[config.mk]
export PLATFORM = ihp-sg13g2
export DESIGN_NAME = push_rpu
export DESIGN_NICKNAME = d
export VERILOG_FILES = /design/src/rtl/rpu_pkg.sv /design/src/rtl/rpu_min_sel.sv /design/src/rtl/push_rpu.sv
export SDC_FILE = /design/constraint.sdc
export NUM_CORES = 1
export LEC_CHECK = 0
export ABC_AREA = 1
export BUFFER_PORTS_ARGS = -buffer_cell sg13g2_buf_2
export CORE_MARGIN = 24
export CORE_UTILIZATION = 40
export CTS_BUF_LIST = sg13g2_buf_4
export CTS_CLUSTER_DIAMETER = 80
export DETAILED_ROUTE_END_ITERATION = 12
export PLACE_DENSITY_LB_ADDON = 0.1
export SKIP_LAST_GASP = 1
export SYNTH_ARGS = -nofsm -noshare
export SYNTH_HDL_FRONTEND = slang
export SYNTH_HIERARCHICAL = 1
export SYNTH_SLANG_ARGS = --single-unit
export TNS_END_PERCENT = 30
[constraint.sdc]
create_clock -name i_clk -period 4.8 [get_ports i_clk]
set_input_delay 0.72 -clock i_clk [delete_from_list [all_inputs] [get_ports i_clk]]
set_output_delay 0.72 -clock i_clk [all_outputs]
set_load 0.1 [all_outputs]
[src/rtl/rpu_pkg.sv]
// Shared definitions for the push and pop RPUs: FSM encodings and node-word slot layout.
package rpu_pkg;

  localparam int unsigned NUM_SLOTS = 4;
  localparam int unsigned PORT_W    = 2;
  localparam int unsigned FSM_W     = 2;

  localparam logic [FSM_W-1:0] ST_IDLE = 2'b00;
  localparam logic [FSM_W-1:0] ST_PUSH = 2'b11;
  localparam logic [FSM_W-1:0] ST_WB   = 2'b10;

  // A slot is {size, value}; the value sits in the low bits.
  function automatic int unsigned slot_w(input int unsigned ctw, input int unsigned mtw,
                                         input int unsigned ptw);
    return ctw + mtw + ptw;
  endfunction

  function automatic int unsigned size_off(input int unsigned mtw, input int unsigned ptw);
    return mtw + ptw;
  endfunction

endpackage

[src/rtl/rpu_min_sel.sv]
// Picks the slot with the smallest sub-tree size; the lowest index wins ties.
module rpu_min_sel
  import rpu_pkg::*;
#(
  parameter int unsigned CTW = 10
) (
  input  logic [NUM_SLOTS*CTW-1:0] sizes_i,
  output logic [PORT_W-1:0]        port_o
);

  logic [CTW-1:0] s0, s1, s2, s3;
  logic [CTW-1:0] lo_min, hi_min;
  logic           lo_sel, hi_sel;

  assign s0 = sizes_i[0*CTW +: CTW];
  assign s1 = sizes_i[1*CTW +: CTW];
  assign s2 = sizes_i[2*CTW +: CTW];
  assign s3 = sizes_i[3*CTW +: CTW];

  // Strict less-than keeps the lower index on equal sizes at every level.
  assign lo_sel = (s1 < s0);
  assign hi_sel = (s3 < s2);
  assign lo_min = lo_sel ? s1 : s0;
  assign hi_min = hi_sel ? s3 : s2;

  always_comb begin
    port_o = {1'b0, lo_sel};
    if (hi_min < lo_min) begin
      port_o = {1'b1, hi_sel};
    end
  end

endmodule

[src/rtl/push_rpu.sv]
// Push RPU: reads a 4-slot heap node, keeps the smaller value in the least-loaded slot, forwards the larger.
// Optional PUSH_RPU_FULL_CHECK_EN drops pushes into a saturated slot and pulses o_overflow.
module push_rpu
  import rpu_pkg::*;
#(
  parameter int unsigned PTW = 16,
  parameter int unsigned MTW = 0,
  parameter int unsigned CTW = 10,
  parameter int unsigned ADW = 20
) (
  input  logic                            i_clk,
  input  logic                            i_arst_n,
  input  logic                            i_push,
  input  logic [MTW+PTW-1:0]              i_push_data,
  output logic                            o_push,
  output logic [MTW+PTW-1:0]              o_push_data,
  output logic                            o_read,
  input  logic [4*(CTW+MTW+PTW)-1:0]      i_read_data,
  output logic                            o_write,
  output logic [4*(CTW+MTW+PTW)-1:0]      o_write_data,
  input  logic [ADW-1:0]                  i_my_addr,
  output logic [ADW-1:0]                  o_child_addr,
  output logic [ADW-1:0]                  o_read_addr,
  output logic [ADW-1:0]                  o_write_addr,
  output logic [1:0]                      o_fsm,
  output logic                            o_overflow
);

  localparam int unsigned VW     = MTW + PTW;
  localparam int unsigned SW     = slot_w(CTW, MTW, PTW);
  localparam int unsigned SZ_OFF = size_off(MTW, PTW);

  logic [FSM_W-1:0]          fsm_q, fsm_d;
  logic [ADW-1:0]            addr_q, addr_d;
  logic [VW-1:0]             data_q, data_d;
  logic [NUM_SLOTS*CTW-1:0]  sizes;
  logic [PORT_W-1:0]         port;
  logic [CTW-1:0]            tgt_size, new_size;
  logic [VW-1:0]             tgt_val, keep_val, fwd_val;
  logic                      fwd, full;

  always_ff @(posedge i_clk or negedge i_arst_n) begin
    if (!i_arst_n) begin
      fsm_q  <= ST_IDLE;
      addr_q <= '0;
      data_q <= '0;
    end else begin
      fsm_q  <= fsm_d;
      addr_q <= addr_d;
      data_q <= data_d;
    end
  end

  // A push may only be accepted outside ST_PUSH; ST_PUSH always retires to ST_WB.
  always_comb begin
    fsm_d  = fsm_q;
    addr_d = addr_q;
    data_d = data_q;
    case (fsm_q)
      ST_PUSH: fsm_d = ST_WB;
      default: begin
        if (i_push) begin
          fsm_d  = ST_PUSH;
          addr_d = i_my_addr;
          data_d = i_push_data;
        end else begin
          fsm_d  = ST_IDLE;
          addr_d = '0;
        end
      end
    endcase
  end

  assign o_read       = i_push & ((fsm_q == ST_IDLE) | (fsm_q == ST_WB));
  assign o_read_addr  = i_my_addr;
  assign o_write_addr = addr_q;
  assign o_fsm        = fsm_q;

  always_comb begin
    sizes = '0;
    for (int unsigned i = 0; i < NUM_SLOTS; i++) begin
      sizes[i*CTW +: CTW] = i_read_data[i*SW+SZ_OFF +: CTW];
    end
  end

  rpu_min_sel #(.CTW(CTW)) u_min_sel (
    .sizes_i (sizes),
    .port_o  (port)
  );

  always_comb begin
    tgt_size = '0;
    tgt_val  = '0;
    for (int unsigned i = 0; i < NUM_SLOTS; i++) begin
      if (port == PORT_W'(i)) begin
        tgt_size = i_read_data[i*SW+SZ_OFF +: CTW];
        tgt_val  = i_read_data[i*SW +: VW];
      end
    end
  end

`ifdef PUSH_RPU_FULL_CHECK_EN
  assign full = &tgt_size;
`else
  assign full = 1'b0;
`endif

  // Stored value wins ties so equal priorities keep their original position.
  always_comb begin
    fwd      = (tgt_size != '0);
    new_size = tgt_size + CTW'(1);
    keep_val = data_q;
    fwd_val  = tgt_val;
    if (fwd && !(data_q[PTW-1:0] < tgt_val[PTW-1:0])) begin
      keep_val = tgt_val;
      fwd_val  = data_q;
    end
  end

  always_comb begin
    o_write      = 1'b0;
    o_write_data = '0;
    o_push       = 1'b0;
    o_push_data  = '1;
    o_child_addr = '1;
    o_overflow   = 1'b0;
    if (fsm_q == ST_PUSH) begin
      o_child_addr = {addr_q[ADW-3:0], port};
      if (full) begin
        o_overflow = 1'b1;
      end else begin
        o_write      = 1'b1;
        o_write_data = i_read_data;
        for (int unsigned i = 0; i < NUM_SLOTS; i++) begin
          if (port == PORT_W'(i)) begin
            o_write_data[i*SW +: VW]         = keep_val;
            o_write_data[i*SW+SZ_OFF +: CTW] = new_size;
          end
        end
        if (fwd) begin
          o_push      = 1'b1;
          o_push_data = fwd_val;
        end
      end
    end
  end

endmodule

Word level (Yosys, flattened, before mapping)

Cells that the tools add are included.
Widths: inputs -> output; s select.

Input bits: 143
Logic and storage cells: 49
Register bits after elaboration: 38

Reductions and logical operators: 6
Bitwise operators: 3
Mux-type cells: 27
Add/sub/neg operators: 1
Order comparisons: 4
Equality and inequality tests: 5

Operator list:

| kind                  | number |
|---|---|
| $mux 16               | 8 |
| $mux 104              | 1 |
| $mux 26               | 4 |
| $mux 10               | 6 |
| $mux 20               | 2 |
| $lt 10x10->1          | 3 |
| $lt 16x16->1          | 1 |
| $add 10x1->10 const B | 1 |
| $reduce_bool 10->1    | 1 |
| $eq 2x2->1 const B    | 4 |
| $mux 2                | 3 |
| $logic_not 2->1       | 2 |
| $mux 1                | 3 |
| $eq 2x1->1 const B    | 1 |
| $reduce_and 2->1      | 1 |
| $and 1x1->1           | 1 |
| $logic_and 1x1->1     | 1 |
| $logic_not 1->1       | 1 |
| $not 1->1             | 1 |
| $or 1x1->1            | 1 |

Logic depth before layout (Yosys ltp)

Depth in word-level cells: 15
Depth in mapped cells: 53
Depth with buffers taken out: 50

Modules after synthesis

Netlist, hierarchy kept.

By module, submodules not included:

| module      | seq. area each (um2) | cells each | area each (um2) | times used |
|---|---|---|---|---|
| push_rpu    | 1861.6               | 789        | 8818.9          | 1 |
| rpu_min_sel | 0.0                  | 168        | 1431.1          | 1 |

Worst setup path after synthesis

No wires, ideal clock.

Path kind: input port to output port
Start: input port i_read_data[17]
End: output port o_push_data[0]
Path buffers: 8
Cell stages on the path: 39
Data arrival time: 3.920 ns
Slack: 0.160 ns
Required time: 4.080 ns
Cell sequence: inv_4 > nor2_1 > nor2_2 > nand2_2 > nand2_2 > nand2_2 > nand2_2 > nand2_2 > nand2_2 > nand2_2 > nand2_2 > nand2_2 > nand2_2 > nand2_2 > buf_8 > nand2_1 > o21ai_1 > nand2_1 > [... 3 more ...] > nand2_1 > nand2_2 > nand2_2 > inv_1 > buf_16 > nor2_2 > buf_8 > buf_8 > buf_2 > a22oi_1 > and2_1 > and4_1 > nand4_1 > buf_2 > and2_1 > buf_2 > buf_4 > nand3_1

Word-level cells in the longest chain between the ends: 15
Elaborated cells on any way between the ends: 23
Classes of those cells: order compare: 3; eq/ne: 3; mux: 13; reduce/logical: 4

Ends and longest elaborated chain:

| element              | line              | text |
|---|---|---|
| start, declared      | push_rpu.sv:18    | `input logic [4*(CTW+MTW+PTW)-1:0] i_read_data,` |
| $lt 10x10->1         | rpu_min_sel.sv:21 | `assign lo_sel = (s1 < s0);` |
| $mux 10 *            | rpu_min_sel.sv:23 | `assign lo_min = lo_sel ? s1 : s0;` |
| $lt 10x10->1 *       | rpu_min_sel.sv:28 | `if (hi_min < lo_min) begin` |
| $mux 2 *             | rpu_min_sel.sv:28 |  |
| named net port[1]    | push_rpu.sv:37    | `logic [PORT_W-1:0] port;` |
| $logic_not 2->1      | push_rpu.sv:95    | `if (port == PORT_W'(i)) begin` |
| $mux 16 (4 in a row) | push_rpu.sv:95    |  |
| $lt 16x16->1         | push_rpu.sv:114   | `if (fwd && !(data_q[PTW-1:0] < tgt_val[PTW-1:0])) begin` |
| $logic_not 1->1      | push_rpu.sv:114   |  |
| $logic_and 1x1->1    | push_rpu.sv:114   |  |
| $mux 16              | push_rpu.sv:114   |  |
| $mux 16 *            | push_rpu.sv:140   | `if (fwd) begin` |
| $mux 16 *            | push_rpu.sv:127   | `if (fsm_q == ST_PUSH) begin` |
| end, declared        | push_rpu.sv:16    | `output logic [MTW+PTW-1:0] o_push_data,` |

Mark *: on every way through the listed nets, which the timed path passes. The rest lies on a longest branch.

Final worst setup path

Start: input port i_read_data[68]
End: output port o_write_data[66]

Word-level cells in the longest chain between the ends: 15
Elaborated cells on any way between the ends: 23
Classes of those cells: order compare: 3; eq/ne: 3; mux: 13; reduce/logical: 4

Ends and longest elaborated chain:

| element              | line              | text |
|---|---|---|
| $lt 10x10->1         | rpu_min_sel.sv:22 | `assign hi_sel = (s3 < s2);` |
| $mux 10              | rpu_min_sel.sv:24 | `assign hi_min = hi_sel ? s3 : s2;` |
| $lt 10x10->1         | rpu_min_sel.sv:28 |  |
| $mux 2 *             | rpu_min_sel.sv:28 |  |
| named net port[0]    | push_rpu.sv:37    |  |
| $logic_not 2->1      | push_rpu.sv:95    |  |
| $mux 16 (4 in a row) | push_rpu.sv:95    |  |
| $lt 16x16->1         | push_rpu.sv:114   |  |
| $logic_not 1->1      | push_rpu.sv:114   |  |
| $logic_and 1x1->1    | push_rpu.sv:114   |  |
| $mux 16              | push_rpu.sv:114   |  |
| $mux 26 *            | push_rpu.sv:135   | `if (port == PORT_W'(i)) begin` |
| $mux 104 *           | push_rpu.sv:127   |  |
| end, declared        | push_rpu.sv:20    | `output logic [4*(CTW+MTW+PTW)-1:0] o_write_data,` |

Marked as above.

==> results.rst <==
.. list-table::
   :header-rows: 1

   * - Metric
     - Value
   * - Hold violation count in the final report
     - 0
   * - Share of post-route cells with drive strength above 1
     - 41.3%
   * - Count of nets left with antenna violations after detail routing
     - 0
   * - Post-synthesis average cell area
     - 10.7 um^2
   * - Result of the run
     - finished with violations
   * - CTS buffer count
     - 9
   * - Setup slack after placement
     - -184 ps
   * - Overall overflow remaining after global route
     - 0
   * - Final routed wire length divided by cell count
     - 30.2 um
   * - Final number of setup-violating endpoints
     - 98
   * - Type of the worst setup path
     - in -> out
   * - Synth Net Count
     - 1100
   * - Data arrival time of the critical path
     - 4230 ps
   * - Kind of end point of the critical path
     - output pin
   * - Worst Hold Depth
     - 2
   * - Simple-Gate Fraction of Synth Area
     - 34.1%
   * - Commonest cells after routing, fill and taps aside
     - buf_2 (236), buf_1 (187), o21ai_1 (162), nand2_1 (144), buf_16 (121)
   * - Cell with the largest stage delay on the worst path
     - a21oi_2
   * - Die Ht
     - 208 um
   * - Leakage power
     - ~600 nW
   * - Die area
     - 43300 um^2
   * - Total of warnings raised by yosys
     - 4
   * - Clock Path Buffers
     - 2
   * - Slew at the pin with the worst max-slew slack
     - 362 ps
   * - Violated checks
     - negative setup slack
   * - Rel. slew slack
     - around 86%
   * - Number of distinct library cells after synthesis
     - 35
   * - Clock tree skew after final layout
     - 4.39 ps
   * - RSZ-0062 raised after global routing
     - yes
   * - Core region area
     - between 20000 and 25000 um^2
   * - Starting utilization of the core area
     - 41.4%
   * - Sequential share of the synthesized area
     - about 18%
   * - Root buffer cell
     - buf_4
   * - Number of iterations in the first detailed-routing pass
     - 5
   * - CTS clk-pin slew, worst paths
     - ~40 ps
   * - Clock tree from TritonCTS
     - done
   * - Worst IR Drop VDD
     - 5240 uV
   * - Worst-case register-to-register setup slack
     - 3280 ps
   * - Flip-flop and latch count after synthesis
     - 38
   * - Main combinational cell family by area after synthesis
     - simple AND/OR/NAND/NOR gates
   * - Worst stage delay on the critical path
     - ~150 ps
   * - Placement Rows
     - between 40 and 50
   * - Multiplexer share of the synthesized area
     - 0%
   * - Inserted tap cell count
     - 0
   * - Io pins
     - roughly 330
   * - Path category of the worst min-delay check
     - reg -> reg
   * - Predominant post-synthesis flop cell
     - dfrbpq_1
   * - Number of cells produced by synthesis
     - 957
   * - Number of maximum-capacitance constraint violations
     - 0
   * - Final WL
     - around 44000 um
   * - Complex-gate fraction of the synthesized area
     - a little under a third
   * - Total number of clock tree sinks
     - 38
   * - Via count of the first global-routing pass
     - 8118
   * - Antenna cells
     - 0
   * - Initial antenna violation count
     - 0
   * - Vias after detailed routing
     - 8584
   * - Startpoint type of the worst setup path
     - primary input
   * - DRC Markers
     - 0
   * - Cell repeated most along the worst path
     - nand2_2
   * - Largest net degree at the start of global routing
     - 9
   * - Power Density
     - 163 nW/um^2
   * - Highest achievable clock rate
     - 0.202 GHz
   * - Most frequent standard cell in the layout excluding fill and tap cells
     - buf_2
   * - Final-layout worst hold slack
     - 304 ps
   * - Max-fanout violation count
     - 0
   * - Chip width
     - 208 um
   * - Hold-fix buffers at CTS
     - 0
   * - Routability congestion estimate
     - 0.599
   * - Port Buffer Count
     - about 330
   * - Tot GR Track Use
     - 12.8%
   * - Setup slack of the critical path after layout
     - -147 ps
   * - Area of the mapped netlist
     - 10300 um^2
   * - Total number of H-tree levels
     - 3
   * - Minimum clock period
     - 4950 ps
   * - Nets
     - 1611
   * - Final HPWL DP
     - around 38000 um
   * - Max Slew Vio Count
     - 0
   * - WP data required
     - 4080 ps
   * - Vias per cell
     - 5.85
   * - DRC violation total after the first TritonRoute iteration
     - slightly below 800
   * - Maximum net fanout on the critical path
     - 6
   * - Cell depth of the worst flop-to-flop path
     - 9
   * - Final Cycle Share
     - 103%
   * - First-pass GRT wire length
     - around 61000 um
   * - Synth-to-layout area growth
     - 90.8%
   * - Xor-xnor portion of the synthesized cell area
     - 0.991%
   * - Latest clock arrival within the worst-skew pair
     - 220 ps
-- cells by family after synthesis --
logic type,Yosys count
AOI/OAI and AO/OA,309
xor gates and xnor gates,7
buffers and inverters,200
DFF,38
other,1
and+or+nand+nor,402
-- through the flow --
stage	total power [W]	cells	utilization, %	setup TNS (ps)	instance area (um^2)
floorplan	0.00184	957	-	0	10300
global placement	0.00279	1406	74.2	-1460	18400
detailed placement	0.00282	1406	74.2	-9870	18400
CTS	0.00307	1443	77.0	-34.2	19100
global route	0.00333	1468	79.0	-32350	19600
finish	0.00319	1468	79.0	-9850	19600
-- metal layers --
metal | vias to the layer above | routed length, um | share of wire, % | global-route usage, %
Metal1 | 4205 | - | - | -
Metal2 | 3960 | 22400 | 50 | 32.1
Metal3 | 416 | 19300 | 43 | 20.2
Metal4 | 3 | 2740 | 6.2 | 0.360
Metal5 | - | 10 | 0.023 | 0
-- worst paths after layout --
kind,start,to
worst max-delay path,i_read_data[68],o_write_data[66]
worst min-delay path,o_write_addr[19],o_write_addr[19]
worst max register to register,o_fsm[0],data_q[11]
worst min register to register,o_write_addr[19],o_write_addr[19]
max in group asynchronous,i_arst_n,o_write_addr[19]
min in group asynchronous,i_arst_n,o_write_addr[15]
-- cell usage after synthesis (6+ instances only) --
master      n  area share (%)
o21ai_1   162              14
nand2_1   161              11
inv_1     100             5.3
nand3_1    71             6.3
nand2_2    68             7.2
buf_1      65             4.6
a21oi_2    60             8.5
a21oi_1    47             4.2
dfrbpq_1   38              18
nor2_1     37             2.6
a22oi_1    35             3.7
nand2b_1   16             1.4
nor2_2     13             1.4
buf_4      10             1.4
nor3_1     10            0.89
buf_8       9             2.1
nor2b_1     8            0.71
inv_2       6            0.42
xnor2_1     6            0.85
-- repair_timing --
item	4_1_cts	5_1_grt
pin swaps	34	45
setup buffers	28	28
gates resized for setup	50	55
endpoints found under the setup margin	93	111
hold endpoints to repair	0	0
-- sequential cells by signal, indices dropped and copies added, names as in the netlist --
signal and flops:
data_q 16, o_fsm 2, o_write_addr 20
-- cell type report --
type	instances	area, um^2
repair buffers	589	9900
clock buffers	9	131
multi-input cells	718	6970
clock inverters	2	10.9
flip-flops and latches	38	1860
tie cells	1	7.26
fillers	1087	5210
inverters	111	680
-- critical path, delay by kind of cell --
family / cells / cell delay (ps)
buf+inv: 9 / 760
compound gates: 3 / 360
simple gates: 37 / 2370
-- power by group --
group,switching [W],internal (W),total [W]
Clock,0.0000682,0.0000698,0.000138
Sequential,0.0000143,0.000465,0.000479
Combinational,0.00153,0.00104,0.00257
(Power assumes the default switching activity.)
